--- src/rtl/fetch_queue.sv ---
// Instruction fetch front end: issues sequential PCs to a variable-latency memory,
// queues returned words with their PCs and hands them to decode over valid/ready.
module fetch_queue #(
    parameter int          DEPTH    = 4,
    parameter logic [15:0] PC_RESET = 16'h0000
) (
    input  logic        clk,
    input  logic        rst_n,
    input  logic        redirect_valid,
    input  logic [15:0] redirect_pc,
    output logic        imem_req,
    output logic [15:0] imem_addr,
    input  logic        imem_stall,
    input  logic        imem_done,
    input  logic [15:0] imem_data,
    output logic        inst_valid,
    output logic [15:0] inst,
    output logic [15:0] inst_pc,
    output logic [15:0] inst_pc2,
    input  logic        inst_ready,
    output logic        halted
);

    localparam int AW = (DEPTH > 1) ? $clog2(DEPTH) : 1;
    localparam int CW = AW + 1;

    typedef enum logic [1:0] {FETCH, WAIT, DISCARD, HALTED} state_t;

    state_t          state, state_nxt;
    logic [15:0]     pc;
    logic [15:0]     req_pc;
    logic [15:0]     fifo_inst [DEPTH];
    logic [15:0]     fifo_pc   [DEPTH];
    logic [AW-1:0]   wr_ptr, rd_ptr;
    logic [CW-1:0]   count;
    logic [CW-1:0]   occupancy;
    logic            halt_seen;
    logic            outstanding;
    logic            accept;
    logic            push;
    logic            pop;

    assign outstanding = (state == WAIT) || (state == DISCARD);
    assign occupancy   = count + CW'(outstanding);
    assign imem_req    = (state == FETCH) && !halt_seen && (occupancy < CW'(DEPTH));
    assign imem_addr   = pc;
    assign accept      = imem_req && !imem_stall;
    // A word returning in the same cycle as a redirect belongs to the old path.
    assign push        = (state == WAIT) && imem_done && !redirect_valid;
    assign pop         = inst_valid && inst_ready;

    assign inst_valid  = (count != '0);
    assign inst        = inst_valid ? fifo_inst[rd_ptr] : 16'h0800;
    assign inst_pc     = inst_valid ? fifo_pc[rd_ptr] : 16'h0000;
    assign inst_pc2    = inst_pc + 16'd2;
    assign halted      = halt_seen && (count == '0) && !outstanding;

    always_comb begin
        state_nxt = state;
        if (redirect_valid) begin
            // Any request still in flight must have its data thrown away.
            state_nxt = ((outstanding && !imem_done) || accept) ? DISCARD : FETCH;
        end else begin
            case (state)
                FETCH:   begin
                    if (accept)
                        state_nxt = WAIT;
                    else if (halt_seen && (count == '0))
                        state_nxt = HALTED;
                end
                WAIT:    if (imem_done) state_nxt = FETCH;
                DISCARD: if (imem_done) state_nxt = FETCH;
                HALTED:  state_nxt = HALTED;
                default: state_nxt = FETCH;
            endcase
        end
    end

    always_ff @(posedge clk or negedge rst_n) begin
        if (!rst_n) begin
            state     <= FETCH;
            pc        <= PC_RESET;
            halt_seen <= 1'b0;
            wr_ptr    <= '0;
            rd_ptr    <= '0;
            count     <= '0;
        end else begin
            state <= state_nxt;
            if (redirect_valid) begin
                pc        <= {redirect_pc[15:1], 1'b0};
                halt_seen <= 1'b0;
                wr_ptr    <= '0;
                rd_ptr    <= '0;
                count     <= '0;
            end else begin
                if (accept)
                    pc <= pc + 16'd2;
                if (push && (imem_data[15:11] == 5'b00000))
                    halt_seen <= 1'b1;
                if (push)
                    wr_ptr <= wr_ptr + AW'(1);
                if (pop)
                    rd_ptr <= rd_ptr + AW'(1);
                case ({push, pop})
                    2'b10:   count <= count + CW'(1);
                    2'b01:   count <= count - CW'(1);
                    default: count <= count;
                endcase
            end
        end
    end

    // Storage only; validity is tracked entirely by count.
    always_ff @(posedge clk) begin
        if (accept)
            req_pc <= pc;
        if (push) begin
            fifo_inst[wr_ptr] <= imem_data;
            fifo_pc[wr_ptr]   <= req_pc;
        end
    end

endmodule

--- config.mk ---
export PLATFORM = asap7
export DESIGN_NAME = fetch_queue
export DESIGN_NICKNAME = d
export VERILOG_FILES = /design/src/rtl/fetch_queue.sv
export SDC_FILE = /design/constraint.sdc
export NUM_CORES = 1
export LEC_CHECK = 0
export BUFFER_PORTS_ARGS = -buffer_cell BUFx2_ASAP7_75t_R
export CAP_MARGIN = 40
export CORE_ASPECT_RATIO = 1.5
export CORE_UTILIZATION = 30
export CORNER = WC
export DETAILED_ROUTE_END_ITERATION = 8
export PLACE_DENSITY = 0.47
export SYNTH_ARGS = -nofsm -noshare
export SYNTH_HDL_FRONTEND = slang
export SYNTH_SLANG_ARGS = --single-unit
--- constraint.sdc ---
# times in ps, capacitances in fF
create_clock -name clk -period 688 [get_ports clk]
set_input_delay 103.2 -clock clk [delete_from_list [all_inputs] [get_ports clk]]
set_output_delay 103.2 -clock clk [all_outputs]
set_load 2 [all_outputs]
--- asap7_excerpts/config.mk ---
# From asap7/config.mk (excerpt)
# A value set with ?= is a default, which the design's own settings replace.
export DONT_USE_CELLS          = *x1p*_ASAP7* *xp*_ASAP7*
export DONT_USE_CELLS          += SDF* ICG*
export PLACE_DENSITY ?= 0.60
export MIN_ROUTING_LAYER       ?= M2
export MIN_CLK_ROUTING_LAYER   ?= M4
export MAX_ROUTING_LAYER       ?= M7
--- asap7_excerpts/tech.lef ---
# From asap7/lef/asap7_tech_1x_201209.lef (excerpt)
LAYER M2
  TYPE ROUTING ;
  DIRECTION HORIZONTAL ;
  WIDTH 0.018 ;
  PITCH 0.045 0.036 ;
END M2
LAYER M3
  TYPE ROUTING ;
  DIRECTION VERTICAL ;
  PITCH 0.036 ;
  WIDTH 0.018 ;
END M3
LAYER M4
  TYPE ROUTING ;
  DIRECTION HORIZONTAL ;
  PITCH 0.048 ;
  WIDTH 0.024 ;
END M4
LAYER M5
  TYPE ROUTING ;
  DIRECTION VERTICAL ;
  PITCH 0.048 ;
  WIDTH 0.024 ;
END M5
LAYER M6
  TYPE ROUTING ;
  DIRECTION HORIZONTAL ;
  PITCH 0.064 ;
  WIDTH 0.032 ;
END M6
LAYER M7
  TYPE ROUTING ;
  DIRECTION VERTICAL ;
  PITCH 0.064 ;
  WIDTH 0.032 ;
  TYPE ROUTING ;
  DIRECTION VERTICAL ;
END M7
# From asap7/lef/asap7sc7p5t_28_R_1x_220121a.lef (excerpt)
SITE asap7sc7p5t
  CLASS CORE ;
  SIZE 0.054 BY 0.270 ;
END asap7sc7p5t
--- asap7_excerpts/setRC.tcl ---
# From asap7/setRC.tcl (excerpt)
# kohm/um and fF/um, for estimates until the routed wires are extracted.
set_layer_rc -layer M2 -resistance 4.62311E-02 -capacitance 1.84542E-01
set_layer_rc -layer M3 -resistance 3.63251E-02 -capacitance 1.53955E-01
set_layer_rc -layer M4 -resistance 2.03083E-02 -capacitance 1.89434E-01
set_layer_rc -layer M5 -resistance 1.93005E-02 -capacitance 1.71593E-01
set_layer_rc -layer M6 -resistance 1.18619E-02 -capacitance 1.76146E-01
set_layer_rc -layer M7 -resistance 1.25311E-02 -capacitance 1.47030E-01
set_wire_rc -signal -resistance 3.23151E-02 -capacitance 1.73323E-01
set_wire_rc -clock -resistance 5.13971E-02 -capacitance 1.44549E-01
--- asap7_excerpts/cells.lib ---
/* Excerpt of the cell library that the flow read, with its values unchanged. Cells: for some kinds
   of gate, the type with the most total area after synthesis (run 1). It also covers part of the
   worst setup path after synthesis (run 1). Delay tables are given for some arcs of that path, cut
   to the rows and columns near its slews and loads. Of an arc's conditions, only those that set its
   delay on the path are kept. Further tables are examples, with their first few index points only.
   All files have the units and conditions of the first. Other cells, attributes and tables are
   omitted. */
/* asap7/lib/NLDM/asap7sc7p5t_INVBUF_RVT_SS_nldm_220122.lib.gz */
library (asap7sc7p5t_INVBUF_RVT_SS_nldm_211120) {
  delay_model : table_lookup;
  capacitive_load_unit (1,ff);
  leakage_power_unit : "1pW";
  time_unit : "1ps";
  voltage_unit : "1V";
  input_threshold_pct_fall : 50;
  input_threshold_pct_rise : 50;
  nom_temperature : 100;
  nom_voltage : 0.63;
  output_threshold_pct_fall : 50;
  output_threshold_pct_rise : 50;
  slew_lower_threshold_pct_fall : 10;
  slew_lower_threshold_pct_rise : 10;
  slew_upper_threshold_pct_fall : 90;
  slew_upper_threshold_pct_rise : 90;
  operating_conditions (PVT_0P63V_100C) {
    process : 1;
    temperature : 100;
    voltage : 0.63;
  }
  lu_table_template (delay_template_7x7_x1) {
    variable_1 : input_net_transition;
    variable_2 : total_output_net_capacitance;
  }
  cell (BUFx3_ASAP7_75t_R) {
    area : 0.08748;
    pin (Y) {
      direction : output;
      function : "A";
      timing () {
        related_pin : "A";
        timing_sense : positive_unate;
        timing_type : combinational;
        cell_rise (delay_template_7x7_x1) {
          index_1 ("10, 20, 40, 80, 160");
          index_2 ("2.88, 5.76, 11.52");
          values ( \
            "27.1437, 33.8478, 46.5008", \
            "30.8771, 37.5719, 50.2205", \
            "37.6256, 44.2903, 56.9299", \
            "47.4832, 54.324, 67.0602", \
            "61.3566, 68.4197, 81.1013" \
          );
        }
      }
    }
    pin (A) {
      direction : input;
      capacitance : 0.587707;
    }
  }
}
/* asap7/lib/NLDM/asap7sc7p5t_OA_RVT_SS_nldm_211120.lib.gz */
library (asap7sc7p5t_OA_RVT_SS_nldm_211120) {
  lu_table_template (delay_template_7x7_x1) {
    variable_1 : input_net_transition;
    variable_2 : total_output_net_capacitance;
  }
  cell (OA211x2_ASAP7_75t_R) {
    area : 0.11664;
    pin (Y) {
      direction : output;
      function : "(A1 * B * C) + (A2 * B * C)";
      timing () {
        related_pin : "B";
        timing_sense : positive_unate;
        timing_type : combinational;
        when : "(A1 * A2 * C)";
        cell_fall (delay_template_7x7_x1) {
          index_1 ("20, 40, 80");
          index_2 ("1.44, 2.88, 5.76");
          values ( \
            "57.5715, 63.7942, 73.5612", \
            "64.5959, 70.8144, 80.6286", \
            "79.7972, 85.8514, 95.6142" \
          );
        }
      }
    }
    pin (A1) {
      direction : input;
      capacitance : 0.452518;
    }
    pin (A2) {
      direction : input;
      capacitance : 0.481403;
    }
    pin (B) {
      direction : input;
      capacitance : 0.364942;
    }
    pin (C) {
      direction : input;
      capacitance : 0.375156;
    }
  }
  cell (OA21x2_ASAP7_75t_R) {
    area : 0.10206;
    pin (Y) {
      direction : output;
      function : "(A1 * B) + (A2 * B)";
      timing () {
        related_pin : "A2";
        timing_sense : positive_unate;
        timing_type : combinational;
        cell_fall (delay_template_7x7_x1) {
          index_1 ("10, 20, 40");
          index_2 ("1.44, 2.88, 5.76");
          values ( \
            "37.5115, 42.8057, 51.4947", \
            "40.2472, 45.5464, 54.2292", \
            "46.4492, 51.7218, 60.1648" \
          );
        }
      }
    }
    pin (A1) {
      direction : input;
      capacitance : 0.513005;
    }
    pin (A2) {
      direction : input;
      capacitance : 0.542924;
    }
    pin (B) {
      direction : input;
      capacitance : 0.531608;
    }
  }
}
/* asap7/lib/NLDM/asap7sc7p5t_SEQ_RVT_SS_nldm_220123.lib */
library (asap7sc7p5t_SEQ_RVT_SS_nldm_220123) {
  lu_table_template (delay_template_7x7) {
    variable_1 : input_net_transition;
    variable_2 : total_output_net_capacitance;
  }
  power_lut_template (passive_power_template_7x1) {
    variable_1 : input_transition_time;
  }
  cell (DFFASRHQNx1_ASAP7_75t_R) {
    area : 0.37908;
    pin (QN) {
      direction : output;
      function : "IQN";
      timing () {
        related_pin : "CLK";
        timing_sense : non_unate;
        timing_type : rising_edge;
        cell_rise (delay_template_7x7) {
          index_1 ("5, 10");
          index_2 ("0.72, 1.44, 2.88");
          values ( \
            "75.4111, 83.5419, 97.0244", \
            "77.2531, 85.3986, 98.8772" \
          );
        }
      }
    }
    pin (CLK) {
      direction : input;
      capacitance : 0.433982;
    }
    pin (D) {
      direction : input;
      capacitance : 0.527811;
    }
    pin (RESETN) {
      direction : input;
      capacitance : 0.704025;
    }
    pin (SETN) {
      direction : input;
      capacitance : 1.02641;
    }
    ff (IQN,IQNN) {
      clear : "!SETN";
      clocked_on : "CLK";
      next_state : "!D";
      preset : "!RESETN";
    }
  }
  cell (DFFHQNx1_ASAP7_75t_R) {
    area : 0.2916;
    leakage_power () {
      value : 3148.24;
    }
    pin (QN) {
      direction : output;
      function : "IQN";
    }
    pin (CLK) {
      direction : input;
      capacitance : 0.446638;
      internal_power () {
        when : "(!D * !QN)";
        fall_power (passive_power_template_7x1) {
          index_1 ("5, 10, 20");
          values ( \
            "0.451302, 0.449199, 0.445102" \
          );
        }
      }
    }
    pin (D) {
      direction : input;
      capacitance : 0.524726;
    }
    ff (IQN,IQNN) {
      clocked_on : "CLK";
      next_state : "!D";
    }
  }
}
/* asap7/lib/NLDM/asap7sc7p5t_SIMPLE_RVT_SS_nldm_211120.lib.gz */
library (asap7sc7p5t_SIMPLE_RVT_SS_nldm_211120) {
  lu_table_template (delay_template_7x7_x1) {
    variable_1 : input_net_transition;
    variable_2 : total_output_net_capacitance;
  }
  power_lut_template (power_template_7x7_x1) {
    variable_1 : input_transition_time;
    variable_2 : total_output_net_capacitance;
  }
  cell (AND2x2_ASAP7_75t_R) {
    area : 0.08748;
    leakage_power () {
      value : 2258.46;
    }
    pin (Y) {
      direction : output;
      function : "(A * B)";
      internal_power () {
        related_pin : "B";
        rise_power (power_template_7x7_x1) {
          index_1 ("5, 10");
          index_2 ("1.44, 2.88, 5.76");
          values ( \
            "0.138848, 0.144898, 0.150271", \
            "0.13715, 0.142799, 0.148319" \
          );
        }
      }
    }
    pin (A) {
      direction : input;
      capacitance : 0.447496;
    }
    pin (B) {
      direction : input;
      capacitance : 0.490388;
    }
  }
  cell (NAND2x1_ASAP7_75t_R) {
    area : 0.08748;
    leakage_power () {
      value : 1019.9;
    }
    pin (Y) {
      direction : output;
      function : "(!A) + (!B)";
      timing () {
        related_pin : "B";
        timing_sense : negative_unate;
        timing_type : combinational;
        cell_fall (delay_template_7x7_x1) {
          index_1 ("40, 80");
          index_2 ("0.72, 1.44");
          values ( \
            "17.6222, 22.6604", \
            "22.5577, 29.4689" \
          );
        }
      }
    }
    pin (A) {
      direction : input;
      capacitance : 0.924899;
    }
    pin (B) {
      direction : input;
      capacitance : 0.924444;
    }
  }
}
Yosys cells after proc, flatten, opt, wreduce, memory -nomap -nowiden

Memory sizes are Yosys's and may differ from the RTL's.
Index checks and enable logic that the tools add are counted.

Equal/unequal tests: 7
Multiplexer cells: 20
Add/subtract/negate cells: 7
Reductions and logical operators: 28
Magnitude comparators: 1

Operators by type and width:

| kind                                                                | number |
|---|---|
| 16-bit 2-to-1 mux                                                   | 4 |
| 16-bit by 2-bit adder with 16-bit output (second input constant)    | 2 |
| 2-bit 2-to-1 mux                                                    | 9 |
| 1-bit logical AND                                                   | 10 |
| 2-bit nonzero test                                                  | 4 |
| 2-bit == test (second input constant)                               | 3 |
| 2-bit case mux with 3 select lines                                  | 1 |
| 3-bit case mux with 2 select lines                                  | 1 |
| 3-bit nonzero test                                                  | 2 |
| 1-bit logical NOT                                                   | 5 |
| 5-bit logical NOT                                                   | 1 |
| 2-bit by 1-bit adder with 2-bit output (second input constant)      | 2 |
| 2-bit by 1-bit == test with 1-bit output (second input constant)    | 2 |
| 1-bit 2-to-1 mux                                                    | 4 |
| 4-bit by 3-bit != test with 1-bit output (second input constant)    | 1 |
| 3-bit by 1-bit adder with 3-bit output                              | 1 |
| 3-bit by 1-bit adder with 3-bit output (second input constant)      | 1 |
| 3-bit logical NOT                                                   | 1 |
| 3-bit less-than comparator (second input constant)                  | 1 |
| 3-bit 2-to-1 mux                                                    | 1 |
| 3-bit by 1-bit != test with 1-bit output (second input constant)    | 1 |
| 3-bit by 1-bit subtractor with 3-bit output (second input constant) | 1 |
| 2-bit logical NOT                                                   | 1 |
| 1-bit logical OR                                                    | 2 |
| 2 further kinds                                                     | 2 |

Logic and storage cells: 72
Bits in writable memories: 128
Output and inout bits: 67
Memories kept: 2
Bits of input ports: 38
Bits in registers: 42

Memory list:

| memory    | depth | bits a word | read ports | clocked after Yosys merged registers in | write ports | line | RTL |
|---|---|---|---|---|---|---|---|
| fifo_inst | 4     | 16          | 1          | 0                                       | 1           | 32   | `logic [15:0] fifo_inst [DEPTH];` |
| fifo_pc   | 4     | 16          | 1          | 0                                       | 1           | 33   | `logic [15:0] fifo_pc [DEPTH];` |

Depth between registers and ports, before layout

Gate-level depths: netlist (run 1).

Depth in word-level cells: 9
Mapped depth: 9
Gate-level depth less buffers: 8

Worst setup path after synthesis (run 1)

No wires, ideal clock.

Path kind: register to output
Start: reg rd_ptr[0]
End: out inst[0]
Setup slack: 111.7 ps
Required time: 584.8 ps
Cell stages (with the launch flop): 9
Arrival time: 473.1 ps
Cells stage by stage: DFFASRHQNx1 -> BUFx3 -> BUFx3 -> BUFx2 -> BUFx2 -> BUFx2 -> NAND2x1 -> OA211x2 -> OA21x2

Word-level cells in the longest chain between the ends: 2

RTL lines:

| what                   | line | RTL |
|---|---|---|
| start, declared        | 34   | `logic [AW-1:0] wr_ptr, rd_ptr;` |
| start signal, assigned | 103  | `rd_ptr <= rd_ptr + AW'(1);` |
| memory read 4 x 16 bit | n/a  |  |
| 16-bit 2-to-1 mux      | 53   | `assign inst = inst_valid ? fifo_inst[rd_ptr] : 16'h0800;` |
| end, declared          | 17   | `output logic [15:0] inst,` |

No other way between the ends.

Final worst setup path (run 1)

Start: reg rd_ptr[0]
End: out inst_pc2[13]

Word-level cells in the longest chain between the ends: 3

RTL lines:

| what                                     | line | RTL |
|---|---|---|
| memory read 4 x 16 bit                   | n/a  |  |
| 16-bit 2-to-1 mux                        | 54   | `assign inst_pc = inst_valid ? fifo_pc[rd_ptr] : 16'h0000;` |
| 16-bit by 2-bit adder with 16-bit output | 55   | `assign inst_pc2 = inst_pc + 16'd2;` |
| end, declared                            | 19   | `output logic [15:0] inst_pc2,` |

No other way between the ends.

The excerpt's cells in the synthesized netlist (run 1)

Instances and area:

| cell                          | number | area of all instances (um^2) |
|---|---|---|
| DFFHQNx1                      | 139    | 40.532 |
| AND2x2                        | 119    | 10.410 |
| DFFASRHQNx1                   | 25     | 9.477 |
| NAND2x1                       | 91     | 7.961 |
| OA211x2                       | 52     | 6.065 |
| OA21x2                        | 57     | 5.817 |
| BUFx3                         | 6      | 0.525 |
| types not in the excerpt (29) | 429    | 39.541 |
| all cells                     | 918    | 120.329 |

Slew, load and delay along the worst setup path after synthesis (run 1)

No wires, ideal clock.

Path kind: register to output
Clock arrival at the launching flip-flop: 0.0 ps

Arcs:

| cell        | timing arc | edges      | slew at the input (ps) | fanout | output load (fF) | cell delay (ps) |
|---|---|---|---|---|---|---|
| DFFASRHQNx1 | CLK->QN    | rise->rise | 0.0                    | 3      | 2.63             | 92.8 |
| BUFx3       | A->Y       | rise->rise | 58.6                   | 10     | 6.05             | 49.6 |
| BUFx3       | A->Y       | rise->rise | 35.7                   | 10     | 5.02             | 41.1 |
| BUFx2       | A->Y       | rise->rise | 30.3                   | 10     | 6.09             | 49.5 |
| BUFx2       | A->Y       | rise->rise | 48.7                   | 10     | 7.10             | 58.3 |
| BUFx2       | A->Y       | rise->rise | 56.0                   | 10     | 9.24             | 67.2 |
| NAND2x1     | B->Y       | rise->fall | 71.1                   | 1      | 0.36             | 18.2 |
| OA211x2     | B->Y       | fall->fall | 21.1                   | 1      | 0.54             | 54.1 |
| OA21x2      | A2->Y      | fall->fall | 19.9                   | 1      | 2.00             | 42.3 |

Arrival time: 473.1 ps
Required time: 584.8 ps
Setup slack: 111.7 ps

==> impl_metrics.json, run 1 <==
{
  "drt_iter0_markers": 70,
  "grt_pass1_wl_mm": 4.19,
  "synth_cell_types": 36,
  "critPathArrivalTime_ps": 587,
  "whs_endpoint": "imem_addr[7]",
  "hpwl_mm": 1.83,
  "via_count": 8030,
  "syn_inst": 918,
  "wl_m2_mm": 1.08,
  "n_fill_cell": 1950,
  "outcome": "complete, but fails checks",
  "powerDensity_nw_per_um2": 8710,
  "path_class": "flip-flop to output port",
  "syn_to_final_growth_pct": 19.1,
  "std_cell_rows": 90,
  "synth_top_cell_area_share_pct": 33.7,
  "critPathRequiredTime_ps": 585,
  "placed_area_um2": 131,
  "clock.fmax_mhz": 1450,
  "setup_tns_ps": -2.17,
  "synth_seq_cells": 164,
  "r2r_start": "state[0]",
  "antennaDiodeCount": 0,
  "numCtsBuffers": 17,
  "dp_cells": 1182,
  "critPathLaunchType": "flip-flop",
  "fin_area_um2": 143,
  "start_util_pct": 30.4,
  "reg2regPathDepth": 6,
  "p_leak_nw": 1880,
  "ant_nets": 0,
  "synth_top_cell_by_area": "DFFHQNx1",
  "dieArea_um2": 487,
  "holdPathStages": 2,
  "finalNetCount": 1079,
  "global_route.overflow_total": 0,
  "clkSinkCount": 164,
  "fin_crit_sh_pct": 100,
  "clock_latency_ps": 116,
  "hold_viol": 0,
  "dr_wl_m3_mm": 1.47,
  "rrSetupSlack_ps": 142,
  "worst_pin_slew_ps": 212,
  "grt_pass1_vias": 7779,
  "wl_mm": 2.74,
  "r2r_end": "fifo_pc[1][11]",
  "routedWlPerCell_um": 2.22,
  "seqCellArea_um2": 50.0,
  "cts_buffer_depth": 2,
  "setup_violations": 1,
  "grt_usage_pct": 6.91,
  "grt_max_degree": 57,
  "crit_fanout": 10,
  "die_x_um": 18.4,
  "yosys-top-cells-area": "DFFHQNx1 (34%), AND2x2 (8.7%), DFFASRHQNx1 (7.9%)",
  "min_period_ps": 690,
  "coreArea_um2": 396,
  "yosys_warnings": 1,
  "ir_worst_vdd_uv": 3880,
  "ctsHoldBuffers": 0,
  "port_buffers": 100,
  "drc_errors": 0,
  "slew_headroom_pct": 33.6,
  "cts_tree": "built",
  "cap_violations": 0,
  "netlist_area_um2": 120,
  "htree_levels": 4,
  "final_cells": 1233,
  "violations": "setup timing",
  "slew_viol_final": 0,
  "fp.dieH_um": 26.5,
  "cts_root_buffer": "BUFx8",
  "routed.top_layer": "M5",
  "wl_m4_um": 120,
  "hold_path_class": "input pin to flip-flop",
  "setup_ws_ps": -2.17,
  "worst_setup_path_end_kind": "output port",
  "multi_input_area_um2": 61.7,
  "place_ws_ps": 45.5,
  "syn_avg_cell_area_um2": 0.131,
  "hold_start": "redirect_pc[7]",
  "viasPerCell": 6.51,
  "clkTransAtPathRegs_ps": 20,
  "fin_skew_ps": 9.58,
  "rsz0062_at_grt": "true",
  "place_congestion": 0.530,
  "drive_above_1_share_pct": 43.4,
  "num_io_pins": 105,
  "synth_seq_area_share_pct": 41.6,
  "drt-pass1-iter-count": 3
}
-- flip-flops by register name, summed over array words and instances, names as in the netlist --
| name | count |
|---|---|
| wr_ptr | 2 |
| count | 3 |
| halt_seen | 1 |
| state | 2 |
| fifo_pc | 60 |
| req_pc | 15 |
| imem_addr | 15 |
| rd_ptr | 2 |
| fifo_inst | 64 |
-- placed cells by master, fill, tap and decap left out, types with 3 or more instances in the layout --
cell type,n
XNOR2x2,15
AND4x1,5
TIELOx1,3
INVx1,75
OR5x1,4
BUFx16f,16
DFFASRHQNx1,25
NOR3x1,3
XOR2x2,5
BUFx24,6
OR4x1,4
AND2x2,119
AOI22x1,3
BUFx12f,3
DFFHQNx1,139
NAND2x1,90
OR3x1,14
NOR2x1,42
AO21x1,87
BUFx8,3
OA211x2,52
AND3x1,13
TIEHIx1,25
BUFx2,118
OA21x2,57
AO211x2,12
BUFx6f,11
OAI21x1,6
AOI21x1,51
INVx6,3
BUFx3,13
OR2x2,7
INVx5,3
-- layout make-up --
type	instances	share of cell area, %
repair buffers	148	8.76
multi-input cells	603	43.0
clock buffers	26	5.92
flip-flops and latches	164	34.9
inverters	78	2.44
clock inverters	6	0.458
well taps	180	3.66
tie cells	28	0.854
-- worst max-delay path by stage --
stage                     cells after the start  startpoint  slack [ps]            to
after detailed placement                      8    count[2]          46  inst_pc2[13]
after floorplan                               8   rd_ptr[0]         112       inst[0]
after global routing                          9   rd_ptr[0]         -22  inst_pc2[13]
after CTS                                    10   rd_ptr[0]         -12  inst_pc2[13]
final                                         9   rd_ptr[0]          -2  inst_pc2[13]
after global placement                        8    count[2]          49  inst_pc2[13]
-- report_power, final --
group	total [W]	switching [W]	internal (W)
registers	0.000360	0.0000499	0.000309
clock network	0.000317	0.000101	0.000215
logic	0.000573	0.000273	0.000299
total	0.00125	0.000424	0.000824
-- worst max-delay path, stage by stage (launching register included) --
cell and delay [ps]:
DFFASRHQNx1 100, BUFx6f 43, BUFx12f 31, OA211x2 52
AO32x1 57, AND4x1 39, BUFx6f 35, NAND3x2 26
XNOR2x2 58, BUFx6f 27
-- routing by layer --
metal	GRT usage, %	vias to the layer above
M3	15.3	253
M1	-	3235
M2	14.4	4471
M7	0	-
M5	1.86	0
M6	0	0
M4	1.78	71
-- kinds of logic (layout without fill, tap and decap cells) --
| logic type | Yosys count | after routing | synth area share, % |
|---|---|---|---|
| xor gates and xnor gates | 22 | 22 | 2.96 |
| DFF | 164 | 164 | 41.6 |
| adders and majority gates | 1 | 1 | 0.170 |
| buffers and inverters | 149 | 258 | 7.46 |
| AOI/OAI and AO/OA | 274 | 274 | 25.0 |
| and+or+nand+nor | 306 | 306 | 22.7 |
| other | 2 | 28 | 0.0727 |
-- through the flow --
| stage | hold WS (ps) | utilization (%) | power, W |
|---|---|---|---|
| floorplan | 73.5 | - | 0.000778 |
| global placement | 75.7 | 33.1 | 0.000906 |
| detailed placement | 75.9 | 33.1 | 0.000906 |
| CTS | 14.3 | 36.1 | 0.00126 |
| global route | 13.5 | 36.2 | 0.00130 |
| finish | 18.2 | 36.2 | 0.00125 |
-- cell usage after synthesis --
cell type / n
TIELOx1: 1
OA21x2: 57
AO211x2: 12
AOI22x1: 3
NAND3x1: 1
OR4x1: 4
NAND2x1: 91
BUFx3: 6
BUFx2: 61
OA211x2: 52
DFFHQNx1: 139
OR3x1: 14
AOI211x1: 1
FAx1: 1
INVx1: 77
NOR3x1: 3
XOR2x2: 5
NAND2x2: 1
OR5x1: 4
NOR2x1: 42
OR2x2: 7
AND2x2: 119
AND3x1: 15
XNOR2x2: 15
AND4x1: 5
AO21x2: 1
AO221x1: 1
AO21x1: 88
AOI21x1: 51
AO32x1: 2
BUFx6f: 4
INVx2: 1
DFFASRHQNx1: 25
TIEHIx1: 1
OAI21x1: 6
XNOR2x1: 2
-- repair_timing --
action                                  4_1_cts  5_1_grt
gates resized for setup                      36        9
endpoints found under the setup margin       11       11
setup buffers                                14        3
gates cloned                                  3        0
pin swaps                                     7        5
(Power assumes the default switching activity.)
==> run 2, diff against run 1 <==
- BUFFER_PORTS_ARGS: -buffer_cell BUFx2_ASAP7_75t_R -> not set
- DONT_BUFFER_PORTS: not set -> 1
- PLACE_DENSITY: 0.47 -> 0.45
- clock period: 688 -> 860 ps (I/O delays scaled with it)
==> impl_metrics.json, run 2 (synthesis results as in run 1) <==
{
  "outcome": "finished clean",
  "grt_pass1_wl_mm": 3.98,
  "holdPathStages": 1,
  "viasPerCell": 6.73,
  "regMostFlops": "fifo_inst",
  "p_leak_nw": 1620,
  "sw_frac_of_total_pct": 36.5,
  "cts_tree": "built",
  "port_buffers": 0,
  "drt_iter0_markers": 125,
  "ant_nets": 0,
  "worst_setup_path_end_kind": "output port",
  "hold_viol": 0,
  "slew_headroom_pct": 30.0,
  "drive_above_1_share_pct": 35.0,
  "clkSinkCount": 164,
  "htree_levels": 4,
  "top_regs": "fifo_inst: 64 flops, fifo_pc: 60 flops",
  "setup_tns_ps": 0,
  "std_cell_rows": 90,
  "hold_path_class": "input pin to flip-flop",
  "dieArea_um2": 487,
  "antennaDiodeCount": 0,
  "final_cell_mix": "DFFHQNx1 (139), AND2x2 (119), NAND2x1 (91)",
  "rsz0062_at_grt": "false",
  "ir_worst_vdd_uv": 2780,
  "place_ws_ps": 173,
  "path_class": "flip-flop to output port",
  "die_x_um": 18.4,
  "cts_root_buffer": "BUFx8",
  "wl_m2_mm": 1.03,
  "place_congestion": 0.529,
  "fp.dieH_um": 26.5,
  "switchingPower_w": 0.000319,
  "critPathRequiredTime_ps": 731,
  "power_w": 0.000874,
  "min_period_ps": 798,
  "cts_setup_buffers": 0,
  "numCtsBuffers": 17,
  "dr_wl_m3_mm": 1.35,
  "layout_commonest_cell": "DFFHQNx1",
  "setup_ws_ps": 61.6,
  "power_frac_clock_pct": 26.0,
  "worst_pin_slew_ps": 224,
  "global_route.overflow_total": 0,
  "grt_max_degree": 62,
  "p_comb_share_pct": 41.0,
  "reg2regPathDepth": 6,
  "crit_fanout": 61,
  "multi_input_area_um2": 61.3,
  "seq_power_share_pct": 33.0,
  "slew_viol_final": 0,
  "hpwl_mm": 1.79,
  "syn_to_final_growth_pct": 9.27,
  "wl_mm": 2.65,
  "routedWlPerCell_um": 2.40,
  "drt-pass1-iter-count": 4,
  "finalNetCount": 951,
  "num_io_pins": 105,
  "setup_violations": 0,
  "clkTransAtPathRegs_ps": 20,
  "powerDensity_nw_per_um2": 6650,
  "grt_pass1_vias": 6912,
  "wl_m4_um": 195,
  "p_int_w": 0.000553,
  "dp_cells": 1070,
  "fin_skew_ps": 11.0,
  "largest_register_ff_count": 64,
  "cts_buffer_depth": 2,
  "clock_latency_ps": 116,
  "final_cells": 1105,
  "routed.top_layer": "M5",
  "clock.fmax_mhz": 1250,
  "via_count": 7434,
  "critPathArrivalTime_ps": 669,
  "critPathLaunchType": "flip-flop",
  "grt_usage_pct": 6.62,
  "seqCellArea_um2": 50.0,
  "fin_crit_sh_pct": 92.8,
  "drc_errors": 0,
  "coreArea_um2": 396,
  "start_util_pct": 30.4,
  "cap_violations": 0,
  "cts_resized": 0,
  "n_fill_cell": 1841
}
run 2: changes by cell type in the layout (fill, tap and decap cells not counted), moves of 3 or more:
cell,change
BUFx2,-105
BUFx6f,-9
BUFx3,-8
BUFx12f,-3
BUFx24,-3
run 2: final timing paths:
check / startpoint / endpoint / slack, ps
max: rd_ptr[0] / inst_pc2[15] / 62
min: redirect_pc[5] / imem_addr[5] / 18
max reg2reg: state[0] / fifo_inst[1][0] / 279
min reg2reg: fifo_pc[1][6] / fifo_pc[1][6] / 76
max in group asynchronous: rst_n / rd_ptr[1] / 762
min in group asynchronous: rst_n / imem_addr[5] / 44
run 2: through the flow:
step	hold WS (ps)	cell area (µm²)	util [%]
2_1_floorplan	73.5	121	-
3_3_place_gp	75.4	123	30.9
3_5_place_dp	76.2	123	30.9
4_1_cts	12.8	131	33.2
5_1_grt	11.7	131	33.2
6_report	17.5	131	33.2
run 2: layer usage:
| metal | vias to the layer above | track usage [%] |
|---|---|---|
| M7 | - | 0 |
| M6 | 0 | 0 |
| M5 | 0 | 1.83 |
| M4 | 70 | 2.71 |
| M3 | 274 | 14.1 |
| M2 | 4111 | 13.5 |
| M1 | 2979 | - |
run 2: cell type report:
| type | count | share of cell area [%] |
|---|---|---|
| Timing Repair Buffer | 20 | 1.28 |
| Clock buffer | 21 | 5.19 |
| Sequential cell | 164 | 38.0 |
| Multi-Input combinational cell | 603 | 46.6 |
| Clock inverter | 11 | 1.36 |
| Inverter | 78 | 2.63 |
| Tie cell | 28 | 0.931 |
| Tap cell | 180 | 3.99 |
run 2: power groups by stage:
stage	combinational [W]	clock [W]	sequential, W
floorplan	0.000337	0	0.000286
global placement	0.000365	0	0.000295
detailed placement	0.000365	0	0.000295
CTS	0.000367	0.000231	0.000290
global route	0.000382	0.000237	0.000292
finish	0.000358	0.000227	0.000288
run 2: what timing repair did:
action	in CTS	in global routing
hold buffers	3	0
endpoints found under the setup margin	0	0
hold endpoints to repair	26	0
run 2: worst max-delay path, cell delays in order (launching register included):
cell	delay, ps
DFFASRHQNx1	104
BUFx6f	67
NAND2x1	37
OA211x2	49
AO32x1	79
AND4x1	101
AND4x1	63
XOR2x2	47
==> run 3, diff against run 2 <==
- CORE_MARGIN: not set -> 2.5
==> impl_metrics.json, run 3 (synthesis results as in run 1) <==
{
  "antennaDiodeCount": 0,
  "startpoint": "rd_ptr[0]",
  "clkTransAtPathRegs_ps": 20,
  "fin_util_pct": 33.2,
  "routedWlPerCell_um": 2.57,
  "rrSetupSlack_ps": 277,
  "cts_root_buffer": "BUFx8",
  "worst_path_max_delay_cell": "DFFASRHQNx1",
  "r2r_end": "fifo_inst[1][0]",
  "htree_levels": 4,
  "coreArea_um2": 396,
  "place_congestion": 0.513,
  "grt-busiest-layer": "M3",
  "worst_pin_slew_ps": 235,
  "layout_commonest_cell": "DFFHQNx1",
  "drt-pass1-iter-count": 4,
  "fin_skew_ps": 11.0,
  "dp_cells": 1070,
  "worst_setup_path_end_kind": "output port",
  "drt_iter0_markers": 155,
  "p_leak_nw": 1610,
  "setup_tns_ps": 0,
  "dieArea_um2": 630,
  "min_period_ps": 803,
  "grt_max_degree": 63,
  "regMostFlops": "fifo_inst",
  "syn_to_final_growth_pct": 9.31,
  "clock.fmax_mhz": 1250,
  "critPathLaunchType": "flip-flop",
  "whs_endpoint": "imem_addr[5]",
  "fin_crit_sh_pct": 93.3,
  "via_count": 7449,
  "rsz0062_at_grt": "false",
  "hold_start": "redirect_pc[5]",
  "num_io_pins": 105,
  "critPathRequiredTime_ps": 731,
  "grt_use_m2_pct": 10.9,
  "crit_fanout": 48,
  "cp_common_cell": "AND4x1",
  "cap_violations": 0,
  "setup_ws_ps": 57.3,
  "port_buffers": 0,
  "clkSinkCount": 164,
  "hold_viol": 0,
  "fp.dieH_um": 29.5,
  "cts_setup_buffers": 0,
  "hold_path_class": "input pin to flip-flop",
  "path_class": "flip-flop to output port",
  "global_route.overflow_total": 0,
  "viasPerCell": 6.74,
  "place_ws_ps": 177,
  "finalNetCount": 951,
  "critPathArrivalTime_ps": 674,
  "n_fill_cell": 1841,
  "wl_mm": 2.84,
  "holdPathStages": 1,
  "cp_cell_sequence": "BUFx5 > NAND2x1 > OA211x2 > OA21x2 > AND4x1 > AND4x1 > XOR2x2",
  "clock_latency_ps": 116,
  "cts_resized": 0,
  "drive_above_1_share_pct": 35.0,
  "slew_headroom_pct": 26.6,
  "grt_pass1_wl_mm": 4.18,
  "ant_nets": 0,
  "slowest_delay_ps": 110,
  "ctsHoldBuffers": 3,
  "drc_errors": 0,
  "numCtsBuffers": 17,
  "die_x_um": 21.4,
  "cts_buffer_depth": 2,
  "powerDensity_nw_per_um2": 6610,
  "outcome": "finished clean",
  "use_m4_pct": 2.98,
  "cts_tree": "built",
  "final_cells": 1105,
  "slew_viol_final": 0,
  "hpwl_mm": 1.97,
  "setup_violations": 0,
  "start_util_pct": 30.4,
  "r2r_start": "state[0]",
  "top_regs": "fifo_inst: 64 flops, fifo_pc: 60 flops",
  "std_cell_rows": 90,
  "ir_worst_vdd_uv": 2660,
  "largest_register_ff_count": 64,
  "grt_usage_pct": 5.44,
  "final_cell_mix": "DFFHQNx1 (139), AND2x2 (119), NAND2x1 (91)",
  "grt_use_m3_pct": 11.0,
  "grt_pass1_vias": 6881,
  "reg2regPathDepth": 6
}
==> run 3: routing by layer <==
layer / vias up / wire (µm)
M1: 2980 / -
M2: 4116 / 1080
M3: 285 / 1390
M4: 68 / 270
M5: 0 / 103
M6: 0 / 0
M7: - / 0
==> run 3: worst max-delay path: cells and delay by family (launching register included) <==
kind            cells  cell delay (ps)
simple gates        3              194
compound gates      2              111
flops               1              110
buf+inv             1               88
xor+xnor            1               48
==> run 3: area by class of cell <==
type                    instances  area [µm²]  share of cell area (%)
flip-flops and latches        164        50.0                    38.0
well taps                     180        5.25                    3.99
clock buffers                  20        6.39                    4.86
multi-input cells             603        61.3                    46.6
inverters                      78        3.46                    2.63
tie cells                      28        1.22                   0.931
repair buffers                 20        1.66                    1.26
clock inverters                12        2.29                    1.74
==> run 3: per-stage QoR <==
step / hold slack, ps / area, µm² / total power, W
final: 17.2 / 132 / 0.000869
after global routing: 8.93 / 132 / 0.000909
after CTS: 12.0 / 132 / 0.000886
after detailed placement: 75.8 / 123 / 0.000667
after global placement: 75.5 / 123 / 0.000667
after floorplan: 73.5 / 121 / 0.000623
==> run 3: worst max-delay path by stage <==
stage / to / slack [ps] / cells after the start
finish: inst_pc2[15] / 57 / 7
global route: inst_pc2[15] / 27 / 7
CTS: inst_pc2[15] / 51 / 7
detailed placement: inst_pc2[15] / 177 / 7
global placement: inst_pc2[13] / 178 / 6
floorplan: inst[0] / 258 / 8
==> run 3: power breakdown <==
| part | switching (W) | total [W] | internal, W |
|---|---|---|---|
| combinational | 0.000197 | 0.000363 | 0.000165 |
| clock | 0.0000849 | 0.000218 | 0.000133 |
| sequential | 0.0000403 | 0.000288 | 0.000247 |
| total | 0.000322 | 0.000869 | 0.000545 |
